File: src/rtl/status_uart_tx_pkg.sv
`default_nettype none
// ============================================================================
//  Module      : status_uart_tx_pkg
//  Description : Shared types, ASCII constants and formatting helpers for the
//                status-line UART transmitter.
//  Revision    : 1.0 - initial release
// ============================================================================
package status_uart_tx_pkg;

    // Number of bytes in one status line: "S" hh " " "P" hhhh CR LF
    localparam int MSG_LEN = 11;

    localparam logic [7:0] CH_S  = 8'h53;
    localparam logic [7:0] CH_P  = 8'h50;
    localparam logic [7:0] CH_SP = 8'h20;
    localparam logic [7:0] CH_CR = 8'h0D;
    localparam logic [7:0] CH_LF = 8'h0A;

    // Bit-level serializer states (FIN marks the one-cycle end-of-line slot)
    typedef enum logic [2:0] {
        IDLE  = 3'd0,
        START = 3'd1,
        DATA  = 3'd2,
        STOP  = 3'd3,
        FIN   = 3'd4
    } tx_state_t;

    // Line-level sequencing states used by the top level
    typedef enum logic [1:0] {
        LN_IDLE = 2'd0,
        LN_RUN  = 2'd1,
        LN_FIN  = 2'd2
    } line_state_t;

    // One nibble to its uppercase ASCII hex digit
    function automatic logic [7:0] hex_ascii(input logic [3:0] d);
        logic [7:0] c;
        if (d < 4'd10) begin
            c = 8'h30 + {4'h0, d};
        end else begin
            c = 8'h37 + {4'h0, d};
        end
        return c;
    endfunction

    // Byte at position idx of the status line for the given snapshot
    function automatic logic [7:0] msg_char(input logic [3:0]  idx,
                                            input logic [7:0]  st,
                                            input logic [15:0] sc);
        logic [7:0] c;
        c = CH_LF;
        case (idx)
            4'd0:    c = CH_S;
            4'd1:    c = hex_ascii(st[7:4]);
            4'd2:    c = hex_ascii(st[3:0]);
            4'd3:    c = CH_SP;
            4'd4:    c = CH_P;
            4'd5:    c = hex_ascii(sc[15:12]);
            4'd6:    c = hex_ascii(sc[11:8]);
            4'd7:    c = hex_ascii(sc[7:4]);
            4'd8:    c = hex_ascii(sc[3:0]);
            4'd9:    c = CH_CR;
            default: c = CH_LF;
        endcase
        return c;
    endfunction

endpackage
`default_nettype wire

File: src/rtl/status_uart_tx_byte.sv
`default_nettype none
// ============================================================================
//  Module      : uart_byte_tx
//  Description : 8N1 byte serializer, LSB first, with valid/ready handshake.
//                Ready is raised in IDLE and in the last cycle of the stop bit
//                so a following byte starts with no idle gap.
//  Revision    : 1.0 - initial release
// ============================================================================
module uart_byte_tx
    import status_uart_tx_pkg::*;
#(
    parameter int DIV = 434
) (
    input  logic       clk,
    input  logic       i_rst_n,
    input  logic       i_valid,
    input  logic [7:0] i_data,
    output logic       o_ready,
    output logic       o_tx
);

    localparam int                 CNT_W    = (DIV > 1) ? $clog2(DIV) : 1;
    localparam logic [CNT_W-1:0]   CNT_LAST = CNT_W'(DIV - 1);

    tx_state_t        r_state;
    tx_state_t        w_next;
    logic [CNT_W-1:0] r_cnt;
    logic [2:0]       r_bit_idx;
    logic [7:0]       r_shift;
    logic             r_tx;
    logic             w_bit_end;
    logic             w_accept;

    assign w_bit_end = (r_cnt == CNT_LAST);
    assign o_ready   = (r_state == IDLE) || ((r_state == STOP) && w_bit_end);
    assign w_accept  = i_valid && o_ready;
    assign o_tx      = r_tx;

    // Next-state logic: each bit lasts exactly DIV cycles
    always_comb begin
        w_next = r_state;
        case (r_state)
            IDLE:    if (w_accept) w_next = START;
            START:   if (w_bit_end) w_next = DATA;
            DATA:    if (w_bit_end && (r_bit_idx == 3'd7)) w_next = STOP;
            STOP:    if (w_bit_end) w_next = w_accept ? START : IDLE;
            default: w_next = IDLE;
        endcase
    end

    // State register
    always_ff @(posedge clk or negedge i_rst_n) begin
        if (!i_rst_n) begin
            r_state <= IDLE;
        end else begin
            r_state <= w_next;
        end
    end

    // Baud counter: free-runs inside a frame, wraps at the end of every bit
    always_ff @(posedge clk or negedge i_rst_n) begin
        if (!i_rst_n) begin
            r_cnt <= '0;
        end else if ((r_state == IDLE) || w_bit_end) begin
            r_cnt <= '0;
        end else begin
            r_cnt <= r_cnt + 1'b1;
        end
    end

    // Shift register and serial line; the line drives the next bit at each bit end
    always_ff @(posedge clk or negedge i_rst_n) begin
        if (!i_rst_n) begin
            r_tx      <= 1'b1;
            r_shift   <= 8'h00;
            r_bit_idx <= 3'd0;
        end else if (w_accept) begin
            r_tx      <= 1'b0;
            r_shift   <= i_data;
            r_bit_idx <= 3'd0;
        end else if ((r_state != IDLE) && w_bit_end) begin
            case (r_state)
                START: begin
                    r_tx    <= r_shift[0];
                    r_shift <= {1'b0, r_shift[7:1]};
                end
                DATA: begin
                    if (r_bit_idx == 3'd7) begin
                        r_tx <= 1'b1;
                    end else begin
                        r_tx      <= r_shift[0];
                        r_shift   <= {1'b0, r_shift[7:1]};
                        r_bit_idx <= r_bit_idx + 3'd1;
                    end
                end
                default: r_tx <= 1'b1;
            endcase
        end
    end

endmodule
`default_nettype wire

File: src/rtl/status_uart_tx.sv
`default_nettype none
// ============================================================================
//  Module      : status_uart_tx
//  Description : Snapshots game state/score on request and transmits the line
//                "S<hh> P<hhhh>\r\n" over an 8N1 UART. Handles a one-deep
//                pending request so back-to-back lines are 1 cycle apart.
//  Revision    : 1.0 - initial release
// ============================================================================
module status_uart_tx
    import status_uart_tx_pkg::*;
#(
    parameter int CLK_HZ = 50_000_000,
    parameter int BAUD   = 115200
) (
    input  logic        clk,
    input  logic        reset_n,
    input  logic [7:0]  state,
    input  logic [15:0] score,
    input  logic        send,
    output logic        busy,
    output logic        done,
    output logic        uart_tx
);

    localparam int         DIV      = CLK_HZ / BAUD;
    localparam logic [3:0] LAST_IDX = 4'(MSG_LEN - 1);

    line_state_t r_state;
    line_state_t w_next;
    logic [3:0]  r_byte_idx;
    logic [7:0]  r_snap_state;
    logic [15:0] r_snap_score;
    logic        r_pending;
    logic        w_go;
    logic        w_valid;
    logic [7:0]  w_data;
    logic        w_ready;
    logic        w_accept;

    assign w_accept = w_valid && w_ready;
    assign done     = (r_state == LN_FIN);
    assign busy     = (r_state == LN_RUN) || ((r_state == LN_FIN) && w_go);

    // Line sequencing: start a line, feed bytes on each handshake, end in FIN
    always_comb begin
        w_next  = r_state;
        w_go    = 1'b0;
        w_valid = 1'b0;
        w_data  = CH_S;
        case (r_state)
            LN_IDLE: begin
                w_go    = send;
                w_valid = send;
                if (send) w_next = LN_RUN;
            end
            LN_RUN: begin
                w_valid = (r_byte_idx < LAST_IDX);
                w_data  = msg_char(r_byte_idx + 4'd1, r_snap_state, r_snap_score);
                if (w_ready && (r_byte_idx == LAST_IDX)) w_next = LN_FIN;
            end
            LN_FIN: begin
                // A request arriving on this very cycle counts as pending
                w_go    = r_pending || send;
                w_valid = w_go;
                w_next  = w_go ? LN_RUN : LN_IDLE;
            end
            default: w_next = LN_IDLE;
        endcase
    end

    // State register
    always_ff @(posedge clk or negedge reset_n) begin
        if (!reset_n) begin
            r_state <= LN_IDLE;
        end else begin
            r_state <= w_next;
        end
    end

    // Snapshot of the inputs taken when a line is launched
    always_ff @(posedge clk or negedge reset_n) begin
        if (!reset_n) begin
            r_snap_state <= 8'h00;
            r_snap_score <= 16'h0000;
        end else if (w_go) begin
            r_snap_state <= state;
            r_snap_score <= score;
        end
    end

    // Index of the byte currently on the wire; never passes the last byte
    always_ff @(posedge clk or negedge reset_n) begin
        if (!reset_n) begin
            r_byte_idx <= 4'd0;
        end else if (w_go) begin
            r_byte_idx <= 4'd0;
        end else if ((r_state == LN_RUN) && w_accept) begin
            r_byte_idx <= r_byte_idx + 4'd1;
        end
    end

    // One-deep pending request; consumed (or dropped) at the end of each line
    always_ff @(posedge clk or negedge reset_n) begin
        if (!reset_n) begin
            r_pending <= 1'b0;
        end else if (r_state == LN_FIN) begin
            r_pending <= 1'b0;
        end else if ((r_state == LN_RUN) && send) begin
            r_pending <= 1'b1;
        end
    end

    uart_byte_tx #(
        .DIV (DIV)
    ) u_byte_tx (
        .clk     (clk),
        .i_rst_n (reset_n),
        .i_valid (w_valid),
        .i_data  (w_data),
        .o_ready (w_ready),
        .o_tx    (uart_tx)
    );

endmodule
`default_nettype wire

File: config.mk
export PLATFORM = ihp-sg13g2
export DESIGN_NAME = status_uart_tx
export DESIGN_NICKNAME = d
export VERILOG_FILES = /design/src/rtl/status_uart_tx_pkg.sv /design/src/rtl/status_uart_tx_byte.sv /design/src/rtl/status_uart_tx.sv
export SDC_FILE = /design/constraint.sdc
export NUM_CORES = 1
export LEC_CHECK = 0
export ABC_AREA = 1
export BUFFER_PORTS_ARGS = -buffer_cell sg13g2_buf_2
export CAP_MARGIN = 20
export CELL_PAD_IN_SITES_DETAIL_PLACEMENT = 0
export CELL_PAD_IN_SITES_GLOBAL_PLACEMENT = 1
export CORE_ASPECT_RATIO = 2
export CORE_MARGIN = 20
export CORE_UTILIZATION = 42
export DETAILED_ROUTE_END_ITERATION = 10
export PLACE_DENSITY = 0.75
export SLEW_MARGIN = 5
export SYNTH_ARGS = -nofsm -noshare
export SYNTH_HDL_FRONTEND = slang
export SYNTH_HIERARCHICAL = 1
export SYNTH_SLANG_ARGS = --single-unit
File: constraint.sdc
create_clock -name clk -period 1.2 [get_ports clk]
set_input_delay 0.12 -clock clk [delete_from_list [all_inputs] [get_ports clk]]
set_output_delay 0.12 -clock clk [all_outputs]
set_load 0.01 [all_outputs]
==> metrics.log, run 1 <==
INFO  metric run_status = finished, violations left
INFO  metric gr_util_all_layers = 6.627%
INFO  metric htree_levels = 3
INFO  metric pin_slew_with_the_least_headroom_to_its_limit = 251.8 ps
INFO  metric critical_path.endpoint_type = flop
INFO  metric area_growth_syn_to_layout = 23.39%
INFO  metric numPortBuffers = 29
INFO  metric footprint_of_the_multi_input_gates = 0.002716 mm^2
INFO  metric layout_common_cells = 93 x sg13g2_buf_1, 72 x sg13g2_nand2_1, 54 x sg13g2_inv_1, 50 x sg13g2_dfrbpq_1
INFO  metric cts_inserted_buffers = 9
INFO  metric worst_setup_hold_path_clk_slew = 30 ps
INFO  metric floorplan.die.width = 123.7 um
INFO  metric synth.avg_cell_area = 13.80 um^2
INFO  metric drt-metal2-wl = 7.004 mm
INFO  metric setup_viol_count_final = 10
INFO  metric synth-seq-area-share = 44.99%
INFO  metric taps = 0
INFO  metric drt_pass1_iterations = 4
INFO  metric setup.worst_path.start_class = flop
INFO  metric wl_per_cell = 20.58 um
INFO  metric drtAntennaViolNets = 0
INFO  metric cts_root_buf = sg13g2_buf_8
INFO  metric finalNetCount = 599
INFO  metric peak_vdd_ir = 9.997 mV
INFO  metric drt_drc_violations_left = 0
INFO  metric final_layout_size_suffix_gt1_share = 20.10%
INFO  metric finalMaxSlewViolations = 0
INFO  metric via_per_inst = 5.503
INFO  metric finalHoldViolations = 0
INFO  metric num_vias = 3,148
INFO  metric grt_start_max_net_pins = 9
INFO  metric fillers = 848
INFO  metric dpl_worst_slack = -235.8 ps
INFO  metric max_fanout_violation_count = 0
INFO  metric die_y = 207.3 um
INFO  metric routed_wl = 11.77 mm
INFO  metric final_period_minus_worst_setup_slack = 1334 ps
INFO  metric area.sequential = 0.002653 mm^2
INFO  metric required_worst_endpoint = 1260 ps
INFO  metric yosysWarnings = 4
INFO  metric yosys.cell_types.count = 32
INFO  metric synthCells = 426
INFO  metric antenna_found_initial = 0
INFO  metric maximum_clock_path_buffer_count = 2
INFO  metric clock_skew = 4.708 ps
INFO  metric gp_weighted_congestion = 0.5131
INFO  metric grt_pass1_vias = 3,129
INFO  metric final_critical_path_setup_slack = -133.6 ps
INFO  metric floorplan.rows = 43
INFO  metric power_density = 667.3 mW/mm^2
INFO  metric wl_metal4 = 773 um
INFO  metric yosys_most_used_dff = sg13g2_dfrbpq_1
INFO  metric post-dp-hpwl = 9.365 mm
INFO  metric die_area = 0.02564 mm^2
INFO  metric min_period_over_period = 111.1%
INFO  metric core_area = 0.01350 mm^2
INFO  metric synth_area = 0.005880 mm^2
INFO  metric rsz_0062_raised_after_global_routing = yes
INFO  metric failed_checks = negative setup slack
INFO  metric cts_tree = built
INFO  metric clk-insertion-delay-late = 180 ps
INFO  metric synth.net_count = 453
INFO  metric crit_path_max_fanout = 5
INFO  metric flip_flop_and_latch_count_after_synthesis = 54
INFO  metric cap_viol_max_count = 0
INFO  metric grt_overflow = 0
INFO  metric layout.cells.most_common = sg13g2_buf_1
INFO  metric path_class = reg -> reg
INFO  metric design.portCount = 30
INFO  metric fin_worst_hold_slack = 102.8 ps
INFO  metric metal3_length = 3.990 mm
INFO  metric max-slew-margin-rel = 89.96%
INFO  metric arrival = 1400 ps
INFO  metric floorplan.initialDensity = 43.57%
INFO  metric detail_route.iter0.violations = 135
INFO  metric fin_total_pwr = 0.004842 W
INFO  metric max_clock_freq = 0.7499 GHz
INFO  metric clock-sinks = 54
INFO  metric grt_pass1_wl = 18.62 mm
INFO  metric holdCritPathClass = in -> reg
INFO  metric power_leakage = 412.9 nW
INFO  metric insertedDiodeCount = 0
-- final cells by class --
| cell class | count | share of cell area (%) |
|---|---|---|
| multi-input cells | 299 | 37.43 |
| flip-flops and latches | 54 | 36.56 |
| repair buffers | 147 | 17.68 |
| inverters | 60 | 5.151 |
| clock buffers | 9 | 2.926 |
| clock inverters | 2 | 0.1500 |
| tie cells | 1 | 0.1000 |
-- sequential cells by signal (all words and copies together) (netlist names) --
name,count
r_byte_idx,4
r_pending,1
r_snap_score,16
r_snap_state,8
r_state,2
u_byte_tx/o_tx,1
u_byte_tx/r_bit_idx,3
u_byte_tx/r_cnt,9
u_byte_tx/r_shift,8
u_byte_tx/r_state,2
-- path summary, 6_finish.rpt --
kind	from	end	slack, ps	cells past startpoint
min	score[4]	r_snap_score[4]	100	3
max	r_byte_idx[0]	u_byte_tx/r_shift[5]	-130	13
min in group asynchronous	reset_n	r_snap_score[13]	190	1
max in group asynchronous	reset_n	u_byte_tx/r_cnt[0]	640	3
max reg2reg	r_byte_idx[0]	u_byte_tx/r_shift[5]	-130	13
min reg2reg	u_byte_tx/o_tx	u_byte_tx/o_tx	290	2
-- cell usage after synthesis, types with 2 or more instances --
| cell | instances | share of area (%) |
|---|---|---|
| sg13g2_nand2_1 | 83 | 10 |
| sg13g2_nor4_1 | 2 | 0.37 |
| sg13g2_nand3_1 | 34 | 5.2 |
| sg13g2_a21oi_1 | 16 | 2.5 |
| sg13g2_nand3b_1 | 4 | 0.86 |
| sg13g2_buf_2 | 2 | 0.31 |
| sg13g2_nor2_1 | 48 | 5.9 |
| sg13g2_nor2b_1 | 6 | 0.93 |
| sg13g2_o21ai_1 | 40 | 6.2 |
| sg13g2_inv_1 | 55 | 5.1 |
| sg13g2_nor2_2 | 5 | 0.93 |
| sg13g2_buf_8 | 7 | 2.8 |
| sg13g2_nand4_1 | 11 | 2.0 |
| sg13g2_nor3_2 | 3 | 0.83 |
| sg13g2_nand2b_1 | 8 | 1.2 |
| sg13g2_nor3_1 | 20 | 3.1 |
| sg13g2_xnor2_1 | 2 | 0.49 |
| sg13g2_dfrbpq_1 | 54 | 45 |
| sg13g2_nand2_2 | 8 | 1.5 |
| sg13g2_inv_4 | 3 | 0.56 |
| sg13g2_buf_1 | 2 | 0.25 |
| sg13g2_mux2_1 | 3 | 0.93 |
-- where the power goes --
| group | total, W | internal, W | switching, W |
|---|---|---|---|
| Clock | 0.000993 | 0.000557 | 0.000436 |
| Sequential | 0.00290 | 0.00277 | 0.000128 |
| Combinational | 0.000950 | 0.000408 | 0.000542 |
| Total | 0.00484 | 0.00373 | 0.00111 |
-- per-stage QoR --
step / utilization, % / cells / area, um^2 / setup TNS, ps
final: 53.76 / 572 / 7256 / -746.9
after floorplan: - / 426 / 5880 / 0
after detailed placement: 49.98 / 543 / 6746 / -1515
after global placement: 49.98 / 543 / 6746 / -1316
after CTS: 52.43 / 561 / 7076 / -636.8
after global routing: 53.76 / 572 / 7256 / -2328
-- routing by layer --
metal,GRT usage [%],share of wire [%],up-vias
Metal5,0,0,-
Metal4,0.8996,6.6,0
Metal3,7.861,34,76
Metal2,19.53,60,1354
Metal1,-,-,1718
-- timing repair --
item,CTS,global route
setup endpoints to repair,18,34
setup buffers,8,12
gates resized for setup,18,23
hold buffers,0,0
pin swaps,19,25
-- worst max-delay path: stages, from the launching register on --
cell	delay, ps
sg13g2_dfrbpq_2	200
sg13g2_buf_2	80
sg13g2_nand2_2	70
sg13g2_buf_2	90
sg13g2_nor3_2	160
sg13g2_buf_2	140
sg13g2_nand2b_2	60
sg13g2_nand3_1	90
sg13g2_nor3_2	50
sg13g2_nor2_1	70
sg13g2_inv_1	40
sg13g2_nand4_1	40
sg13g2_nand3_1	70
sg13g2_nand2_1	40
-- kinds of logic (layout without fill, tap and decap cells) --
| family | count (synthesis) | count (layout) | share of synthesized area, % |
|---|---|---|---|
| xor+xnor | 2 | 2 | 0.4937 |
| buf+inv | 72 | 218 | 10.21 |
| compound gates | 58 | 58 | 9.040 |
| flops | 54 | 54 | 44.99 |
| mux | 3 | 3 | 0.9256 |
| simple gates | 236 | 236 | 34.22 |
| other cells | 1 | 1 | 0.1234 |
Power figures use the tool's default switching activity.
==> inputs of run 2 (changes only) <==
--- a/config.mk
+++ b/config.mk
@@ -6,17 +6,17 @@
 export NUM_CORES = 1
 export LEC_CHECK = 0
 export ABC_AREA = 1
+export ABC_CLOCK_PERIOD_IN_PS = 1650
 export BUFFER_PORTS_ARGS = -buffer_cell sg13g2_buf_2
 export CAP_MARGIN = 20
 export CELL_PAD_IN_SITES_DETAIL_PLACEMENT = 0
 export CELL_PAD_IN_SITES_GLOBAL_PLACEMENT = 1
 export CORE_ASPECT_RATIO = 2
 export CORE_MARGIN = 20
-export CORE_UTILIZATION = 42
+export CORE_UTILIZATION = 49
 export DETAILED_ROUTE_END_ITERATION = 10
-export PLACE_DENSITY = 0.75
+export PLACE_DENSITY = 0.84
 export SLEW_MARGIN = 5
 export SYNTH_ARGS = -nofsm -noshare
 export SYNTH_HDL_FRONTEND = slang
-export SYNTH_HIERARCHICAL = 1
 export SYNTH_SLANG_ARGS = --single-unit
==> constraint.sdc (replaced) <==
create_clock -name clk -period 1.65 [get_ports clk]
set_input_delay 0.165 -clock clk [delete_from_list [all_inputs] [get_ports clk]]
set_output_delay 0.165 -clock clk [all_outputs]
set_load 0.01 [all_outputs]
==> run 2 against run 1 <==
Against the previous run:
- the flow now finishes without violations
- total power decreased by 47%
- first-iteration DRC count down 12%
- sequential power fell by 40%
- design area down 18%
- fmax is 0.16% lower
- critical path type unchanged
- highest routed layer unchanged
==> metrics.log, run 2 <==
INFO  metric floorplan.initialDensity = 50.68% (+7.1 points)
INFO  metric min_period_over_period = 80.96% (-30 points)
INFO  metric area_growth_syn_to_layout = 10.86%
INFO  metric yosysTopAreaCell = sg13g2_dfrbpq_1
INFO  metric cts.hold.buffers_added = 0 (unchanged)
INFO  metric comb_power_share = 5.4% (-14 points)
INFO  metric sequentialPowerShare = 66.9% (+7.0 points)
INFO  metric holdCritPathClass = in -> reg
INFO  metric floorplan.die.width = 114.1 um (-7.7%)
INFO  metric grt_pass1_wl = 15.86 mm (-15%)
INFO  metric clock_power_share = 27.7% (+7.2 points)
INFO  metric cts_tree = built
INFO  metric drt_pass1_iterations = 4 (unchanged)
INFO  metric yosys_most_used_dff = sg13g2_dfrbpq_1
INFO  metric grt_pass1_vias = 2,569 (-18%)
INFO  metric setup-tns-final = 0 ps (+746.9 ps)
INFO  metric critical_path.endpoint_type = flop
INFO  metric required_worst_endpoint = 1700 ps (+440 ps)
INFO  metric p_sw_share = 15.99% (-6.9 points)
INFO  metric pin_slew_with_the_least_headroom_to_its_limit = 295.0 ps (+43.13 ps)
INFO  metric clock_skew = 3.206 ps (-1.502 ps)
INFO  metric clk-insertion-delay-late = 180 ps (about the same)
INFO  metric netlist_top_cells_count = 85 x sg13g2_nor2_1, 58 x sg13g2_inv_1, 54 x sg13g2_nand2_1
INFO  metric yosysWarnings = 1 (-3)
INFO  metric num_vias = 2,675 (-15%)
INFO  metric cap_viol_max_count = 0 (unchanged)
INFO  metric timing.rr.start = r_state[1]
INFO  metric largest_reg_flops = 16 (unchanged)
INFO  metric fillers = 649 (-23%)
INFO  metric via_per_inst = 5.790 (+5.2%)
INFO  metric final_period_minus_worst_setup_slack = 1336 ps (+2.197 ps)
INFO  metric worstReg2RegEnd = r_byte_idx[2]
INFO  metric cts_inserted_buffers = 9 (unchanged)
INFO  metric gr_util_all_layers = 6.768% (+0.14 points)
INFO  metric drt_drc_violations_left = 0 (unchanged)
INFO  metric worst_hold_startpoint = score[4]
INFO  metric design.portCount = 30 (unchanged)
INFO  metric timing.hold.worst_path_depth = 3 (unchanged)
INFO  metric maximum_clock_path_buffer_count = 2 (unchanged)
INFO  metric portion_of_synthesized_cell_area_occupied_by_the_leading_cell_type = 48.25% (+3.3 points)
INFO  metric htree_levels = 3 (unchanged)
INFO  metric rsz_0062_raised_after_global_routing = no
INFO  metric worst_setup_hold_path_clk_slew = 30 ps (about the same)
INFO  metric registers.top_by_ff_count = r_snap_score
INFO  metric crit_path_max_fanout = 7 (+2)
INFO  metric drtAntennaViolNets = 0 (unchanged)
INFO  metric floorplan.rows = 38 (-12%)
INFO  metric synth-seq-area-share = 48.25% (+3.3 points)
INFO  metric cts_setup_buffers = 0 (-8)
INFO  metric numPortBuffers = 29 (unchanged)
INFO  metric arrival = 1380 ps (-20 ps)
INFO  metric run_status = completed
INFO  metric final_critical_path_setup_slack = 314.2 ps (+447.8 ps)
INFO  metric die_y = 188.2 um (-9.2%)
INFO  metric dpl_worst_slack = 318.2 ps (+554.0 ps)
INFO  metric max_clock_freq = 0.7486 GHz (-0.16%)
INFO  metric taps = 0 (unchanged)
INFO  metric cp_slowest_cell = sg13g2_nand3_1
INFO  metric setup.worst_path.start_class = flop
INFO  metric final_layout_size_suffix_gt1_share = 10.61% (-9.5 points)
INFO  metric antenna_found_initial = 0 (unchanged)
INFO  metric yosys.cell_types.count = 22 (-31%)
INFO  metric power_leakage = 309.3 nW (-25%)
INFO  metric post_synth_main_area_contributors = sg13g2_dfrbpq_1 48%, sg13g2_nor2_1 11%, sg13g2_a21oi_1 7.9%
INFO  metric insertedDiodeCount = 0 (unchanged)
INFO  metric peak_vdd_ir = 5.642 mV (-44%)
INFO  metric finalMaxSlewViolations = 0 (unchanged)
INFO  metric grt_overflow = 0 (unchanged)
INFO  metric worst_min_delay_path_endpoint = r_snap_score[4]
INFO  metric wl_per_cell = 21.22 um (+3.1%)
INFO  metric synthCells = 407 (-4.5%)
INFO  metric wl_metal4 = 267 um (-65%)
INFO  metric finalNetCount = 488 (-19%)
INFO  metric clock-sinks = 53 (-1.9%)
INFO  metric footprint_of_the_multi_input_gates = 0.002362 mm^2 (-13%)
INFO  metric setup_viol_count_final = 0 (-10)
INFO  metric layout.cells.most_common = sg13g2_nor2_1
INFO  metric max-slew-margin-rel = 88.24% (-1.7 points)
INFO  metric metal3_length = 3.313 mm (-17%)
INFO  metric grt_start_max_net_pins = 9 (unchanged)
INFO  metric power_density = 432.8 mW/mm^2 (-35%)
INFO  metric gp_weighted_congestion = 0.5043 (-1.7%)
INFO  metric die_area = 0.02148 mm^2 (-16%)
INFO  metric layout_common_cells = 85 x sg13g2_nor2_1, 61 x sg13g2_inv_1, 54 x sg13g2_nand2_1, 53 x sg13g2_dfrbpq_1, 47 x sg13g2_a21oi_1
INFO  metric regToRegSetupSlack = 310 ps (+450 ps)
INFO  metric synth.avg_cell_area = 13.22 um^2 (-4.2%)
INFO  metric cts-resized-gates = 0 (-18)
INFO  metric post-dp-hpwl = 8.053 mm (-14%)
INFO  metric finalHoldViolations = 0 (unchanged)
INFO  metric path_cells = nand2_2 -> nor2_1 -> nor2_2 -> nand2_2 -> nand3_1 -> nor2_2 -> nand3_1 -> o21ai_1
INFO  metric area.sequential = 0.002596 mm^2 (-2.1%)
INFO  metric detail_route.iter0.violations = 119 (-12%)
INFO  metric synth.net_count = 434 (-4.2%)
INFO  metric core_area = 0.01062 mm^2 (-21%)
INFO  metric flip_flop_and_latch_count_after_synthesis = 53 (-1.9%)
INFO  metric synth_area = 0.005382 mm^2 (-8.5%)
INFO  metric fin_total_pwr = 0.002582 W (-47%)
INFO  metric max_fanout_violation_count = 0 (unchanged)
INFO  metric top_regs = r_snap_score (16), u_byte_tx.r_cnt (9), r_snap_state (8)
INFO  metric cts_root_buf = sg13g2_buf_8
INFO  metric internal_power = 0.002169 W (-42%)
INFO  metric routed_wl = 9.805 mm (-17%)
INFO  metric slowest_delay = 240 ps (+40 ps)
INFO  metric path_class = reg -> reg
INFO  metric most_common_cell_in_the_synthesized_netlist = sg13g2_nor2_1
INFO  metric drt-metal2-wl = 6.224 mm (-11%)
INFO  metric switching_power = 0.0004129 W (-63%)
INFO  metric worst_reg2reg_path_depth = 8 (-5)
## run 2: cell families (layout without fill, tap and decap cells)
family	Yosys count	in the layout	synth area share, %
xor+xnor	1	1	0.2697
flops	53	53	48.25
compound gates	73	73	12.41
buf+inv	70	125	7.856
simple gates	210	210	31.22
## run 2: how the worst max path moves through the flow
stage / start / end / slack (ps) / cells past startpoint
2_1_floorplan: r_state[0] / r_byte_idx[0] / 560 / 8
3_3_place_gp: r_state[0] / u_byte_tx.r_shift[4] / 350 / 9
3_5_place_dp: send / u_byte_tx.r_shift[3] / 320 / 9
4_1_cts: r_state[0] / u_byte_tx.r_shift[3] / 300 / 8
5_1_grt: u_byte_tx.r_cnt[4] / u_byte_tx.r_shift[3] / 150 / 8
6_report: r_state[1] / r_byte_idx[2] / 310 / 8
## run 2: final cells by class
cell class | count | area share (%)
multi-input cells | 284 | 39.60
flip-flops and latches | 53 | 43.52
repair buffers | 52 | 7.269
inverters | 61 | 5.779
clock inverters | 3 | 0.2737
clock buffers | 9 | 3.558
## run 2: layer usage
| metal | GRT usage [%] | up-vias | share of wire [%] |
|---|---|---|---|
| Metal5 | 0 | - | 0 |
| Metal4 | 0 | 0 | 2.7 |
| Metal3 | 8.165 | 46 | 34 |
| Metal2 | 20.09 | 1159 | 63 |
| Metal1 | - | 1470 | - |
## run 2: stage by stage
| step | instances | utilization, % | hold slack, ps | instance area (um^2) |
|---|---|---|---|---|
| final | 462 | 56.19 | 159.9 | 5966 |
| after global routing | 462 | 56.19 | 147.6 | 5966 |
| after CTS | 462 | 56.19 | 146.3 | 5966 |
| after detailed placement | 450 | 54.03 | 279.2 | 5737 |
| after global placement | 450 | 54.03 | 274.6 | 5737 |
| after floorplan | 407 | - | 259.7 | 5382 |
## run 2: power by group through the flow
| stage | sequential, W | combinational (W) | clock [W] |
|---|---|---|---|
| 5_1_grt | 0.00173 | 0.000158 | 0.000772 |
| 6_report | 0.00173 | 0.000140 | 0.000715 |
| 4_1_cts | 0.00173 | 0.000140 | 0.000737 |
| 3_5_place_dp | 0.00174 | 0.000140 | 0 |
| 3_3_place_gp | 0.00174 | 0.000138 | 0 |
| 2_1_floorplan | 0.00174 | 0.0000748 | 0 |
## run 2: critical path: cells and delay by family (launching register included)
kind,cells,cell delay [ps]
AND/OR/NAND/NOR,7,950
AO/OA/AOI/OAI,1,50
flip-flops,1,210
==> inputs of run 3 (changes only) <==
--- a/config.mk
+++ b/config.mk
@@ -5,17 +5,17 @@
 export SDC_FILE = /design/constraint.sdc
 export NUM_CORES = 1
 export LEC_CHECK = 0
-export ABC_AREA = 1
-export ABC_CLOCK_PERIOD_IN_PS = 1650
+export ABC_AREA = 0
+export ABC_CLOCK_PERIOD_IN_PS = 1400
 export BUFFER_PORTS_ARGS = -buffer_cell sg13g2_buf_2
 export CAP_MARGIN = 20
 export CELL_PAD_IN_SITES_DETAIL_PLACEMENT = 0
 export CELL_PAD_IN_SITES_GLOBAL_PLACEMENT = 1
 export CORE_ASPECT_RATIO = 2
 export CORE_MARGIN = 20
-export CORE_UTILIZATION = 49
+export CORE_UTILIZATION = 48
 export DETAILED_ROUTE_END_ITERATION = 10
-export PLACE_DENSITY = 0.84
+export PLACE_DENSITY = 0.79
 export SLEW_MARGIN = 5
 export SYNTH_ARGS = -nofsm -noshare
 export SYNTH_HDL_FRONTEND = slang
==> constraint.sdc (replaced) <==
create_clock -name clk -period 1.4 [get_ports clk]
set_input_delay 0.14 -clock clk [delete_from_list [all_inputs] [get_ports clk]]
set_output_delay 0.14 -clock clk [all_outputs]
set_load 0.01 [all_outputs]
==> run 3 against run 2 <==
Against the previous run:
- combinational power grew to 13 times the previous value
- final cell count shrank 12%
- first-iteration DRC count grew 40%
- largest power group unchanged
- total power grew 130%
- sequential power increased by 86%
- clock skew is essentially flat
- critical path depth down 2
==> metrics.log, run 3 <==
INFO  metric gp_weighted_congestion = 0.4979 (-1.3%)
INFO  metric grt_start_max_net_pins = 9 (unchanged)
INFO  metric rsz_0062_raised_after_global_routing = no
INFO  metric fin_total_pwr = 0.005925 W (+130%)
INFO  metric setup.worst_path.start_class = flop
INFO  metric synth_simple_gate_area_share = 22.77% (-8.5 points)
INFO  metric cap_viol_max_count = 0 (unchanged)
INFO  metric finalNetCount = 434 (-11%)
INFO  metric floorplan.initialDensity = 49.24% (-1.4 points)
INFO  metric layout.cells.most_common = sg13g2_dfrbpq_1
INFO  metric maximum_clock_path_buffer_count = 2 (unchanged)
INFO  metric max_fanout_violation_count = 0 (unchanged)
INFO  metric max-slew-margin-rel = 89.04% (+0.80 points)
INFO  metric power_leakage = 330.9 nW (+7.0%)
INFO  metric yosys_most_used_dff = sg13g2_dfrbpq_1
INFO  metric drt_pass1_iterations = 4 (unchanged)
INFO  metric area.sequential = 0.002596 mm^2 (unchanged)
INFO  metric top_regs = r_snap_score (16), u_byte_tx.r_cnt (9), r_snap_state (8)
INFO  metric cts_inserted_buffers = 9 (unchanged)
INFO  metric yosysTopAreaCell = sg13g2_dfrbpq_1
INFO  metric synth-seq-area-share = 47.77% (-0.48 points)
INFO  metric synth.avg_cell_area = 16.28 um^2 (+23%)
INFO  metric post_synth_main_area_contributors = sg13g2_dfrbpq_1 48%, sg13g2_mux2_1 8.3%, sg13g2_o21ai_1 4.8%
INFO  metric setup-tns-final = 0 ps (unchanged)
INFO  metric fillers = 623 (-4.0%)
INFO  metric final_period_minus_worst_setup_slack = 1288 ps (-47.41 ps)
INFO  metric via_per_inst = 6.179 (+6.7%)
INFO  metric cts.hold.buffers_added = 0 (unchanged)
INFO  metric drt_drc_violations_left = 0 (unchanged)
INFO  metric grt_pass1_wl = 15.66 mm (-1.3%)
INFO  metric setup_viol_count_final = 0 (unchanged)
INFO  metric min_period_over_period = 92.02% (+11 points)
INFO  metric detail_route.iter0.violations = 167 (+40%)
INFO  metric area_growth_syn_to_layout = 14.42%
INFO  metric die_y = 190.5 um (+1.2%)
INFO  metric sequentialPowerShare = 54.3% (-13 points)
INFO  metric yosysWarnings = 1 (unchanged)
INFO  metric final_area = 0.006220 mm^2 (+4.3%)
INFO  metric pin_slew_with_the_least_headroom_to_its_limit = 274.8 ps (-20.13 ps)
INFO  metric run_status = completed
INFO  metric final_layout_size_suffix_gt1_share = 13.48% (+2.9 points)
INFO  metric power_density = 952.5 mW/mm^2 (+120%)
INFO  metric portion_of_synthesized_cell_area_occupied_by_the_leading_cell_type = 47.77% (-0.48 points)
INFO  metric floorplan.rows = 39 (+2.6%)
INFO  metric floorplan.die.width = 115.3 um (+1.0%)
INFO  metric post_dp_cell_area = 0.005957 mm^2 (+3.8%)
INFO  metric most_common_cell_in_the_synthesized_netlist = sg13g2_dfrbpq_1
INFO  metric grt_pass1_vias = 2,430 (-5.4%)
INFO  metric routed_wl = 10.11 mm (+3.1%)
INFO  metric die_area = 0.02196 mm^2 (+2.2%)
INFO  metric holdCritPathClass = in -> reg
INFO  metric post_synthesis_compound_gate_area_fraction = 13.01% (+0.60 points)
INFO  metric p_sw_share = 27.69% (+12 points)
INFO  metric largest_reg_flops = 16 (unchanged)
INFO  metric max_clock_freq = 0.7762 GHz (+3.7%)
INFO  metric crit_path_max_fanout = 8 (+1)
INFO  metric wl_per_cell = 24.78 um (+17%)
INFO  metric finalHoldViolations = 0 (unchanged)
INFO  metric footprint_of_the_multi_input_gates = 0.002642 mm^2 (+12%)
INFO  metric cts_root_buf = sg13g2_buf_8
INFO  metric peak_vdd_ir = 8.224 mV (+46%)
INFO  metric yosys.cell_types.count = 31 (+41%)
INFO  metric synth_xor_xnor_area_share = 4.273% (+4.0 points)
INFO  metric flip_flop_and_latch_count_after_synthesis = 53 (unchanged)
INFO  metric clock_power_share = 14.3% (-13 points)
INFO  metric clock-sinks = 53 (unchanged)
INFO  metric netlist_top_cells_count = 53 x sg13g2_dfrbpq_1, 29 x sg13g2_o21ai_1, 28 x sg13g2_nor2_1
INFO  metric critical_path.endpoint_type = flop
INFO  metric internal_power = 0.004284 W (+98%)
INFO  metric synth_comb_area_leader = simple AND/OR/NAND/NOR gates
INFO  metric yosys-mux-area-fraction = 8.345% (+8.3 points)
INFO  metric gr_util_all_layers = 6.535% (-0.23 points)
INFO  metric finalMaxSlewViolations = 0 (unchanged)
INFO  metric insertedDiodeCount = 0 (unchanged)
INFO  metric num_vias = 2,521 (-5.8%)
INFO  metric clk-insertion-delay-late = 180 ps (about the same)
INFO  metric design.portCount = 30 (unchanged)
INFO  metric taps = 0 (unchanged)
INFO  metric cts_tree = built
INFO  metric antenna_found_initial = 0 (unchanged)
INFO  metric clock_skew = 3.441 ps (+0.2347 ps)
INFO  metric registers.top_by_ff_count = r_snap_score
INFO  metric worst_setup_hold_path_clk_slew = 30 ps (about the same)
INFO  metric synthCells = 334 (-18%)
INFO  metric arrival = 1340 ps (-40 ps)
INFO  metric core_area = 0.01104 mm^2 (+4.0%)
INFO  metric synth_area = 0.005436 mm^2 (+1.0%)
INFO  metric htree_levels = 3 (unchanged)
INFO  metric numPortBuffers = 29 (unchanged)
INFO  metric drtAntennaViolNets = 0 (unchanged)
INFO  metric layout_common_cells = 53 x sg13g2_dfrbpq_1, 35 x sg13g2_buf_2, 35 x sg13g2_buf_1, 29 x sg13g2_o21ai_1, 28 x sg13g2_nor2_1
INFO  metric switching_power = 0.001640 W (+300%)
INFO  metric comb_power_share = 31.5% (+26 points)
INFO  metric grt_overflow = 0 (unchanged)
INFO  metric path_class = reg -> reg
INFO  metric required_worst_endpoint = 1450 ps (-250 ps)
INFO  metric post-dp-hpwl = 8.175 mm (+1.5%)
INFO  metric synth.net_count = 361 (-17%)
## run 3: routing by layer
layer,global-route usage [%],routed length [um],up-vias
Metal5,0,0,-
Metal3,7.324,3269,70
Metal1,-,-,1358
Metal4,0.1985,512,0
Metal2,20.64,6327,1093
## run 3: layout make-up
class | count | area share (%)
sequential | 53 | 41.74
clock buffer | 9 | 3.413
timing repair buffer | 74 | 10.27
inverter | 21 | 1.838
clock inverter | 3 | 0.2625
multi-input combinational | 248 | 42.47
## run 3: worst paths after layout
path | to | start | slack [ps] | cells past startpoint
setup / recovery | u_byte_tx.r_shift[2] | r_byte_idx[0] | 110 | 6
hold / removal | r_snap_state[2] | state[2] | 130 | 3
setup reg to reg | u_byte_tx.r_shift[2] | r_byte_idx[0] | 110 | 6
hold reg to reg | u_byte_tx.r_bit_idx[2] | u_byte_tx.r_bit_idx[2] | 290 | 2
max in group asynchronous | r_snap_state[6] | reset_n | 780 | 3
min in group asynchronous | u_byte_tx.r_shift[1] | reset_n | 210 | 1
## run 3: kinds of logic (layout without fill, tap and decap cells)
family | after synthesis | count (layout)
compound gates | 70 | 70
simple gates | 137 | 137
buf+inv | 33 | 107
xor+xnor | 16 | 16
mux | 25 | 25
flops | 53 | 53
## run 3: per-stage QoR
| stage | std cells | hold WS (ps) | worst slack, ps | util [%] |
|---|---|---|---|---|
| after floorplan | 334 | 235.6 | 166.9 | - |
| after global placement | 395 | 272.4 | 129.6 | 53.96 |
| after detailed placement | 395 | 283.8 | 103.4 | 53.96 |
| after CTS | 407 | 121.2 | 88.85 | 56.03 |
| after global routing | 408 | 126.4 | 0.2042 | 56.34 |
| final | 408 | 126.9 | 111.7 | 56.34 |
## run 3: critical path, cell delays in order (launching register included)
cell	delay [ps]
sg13g2_dfrbpq_1	270
sg13g2_nand2b_1	210
sg13g2_nor2_1	190
sg13g2_nand3_1	180
sg13g2_and3_1	130
sg13g2_a21o_1	120
sg13g2_a22oi_1	70
## run 3: what timing repair did
action                                  CTS  global route
endpoints found under the setup margin    0             2
endpoints found under the hold margin     0             0
gates resized for setup                   0             1
setup buffers                             0             1
## run 3: power by group through the flow
stage / sequential (W) / combinational, W / clock [W]
after floorplan: 0.00313 / 0.00137 / 0
after global placement: 0.00322 / 0.00183 / 0
after detailed placement: 0.00324 / 0.00184 / 0
after CTS: 0.00322 / 0.00185 / 0.000872
after global routing: 0.00329 / 0.00206 / 0.000922
final: 0.00322 / 0.00186 / 0.000845
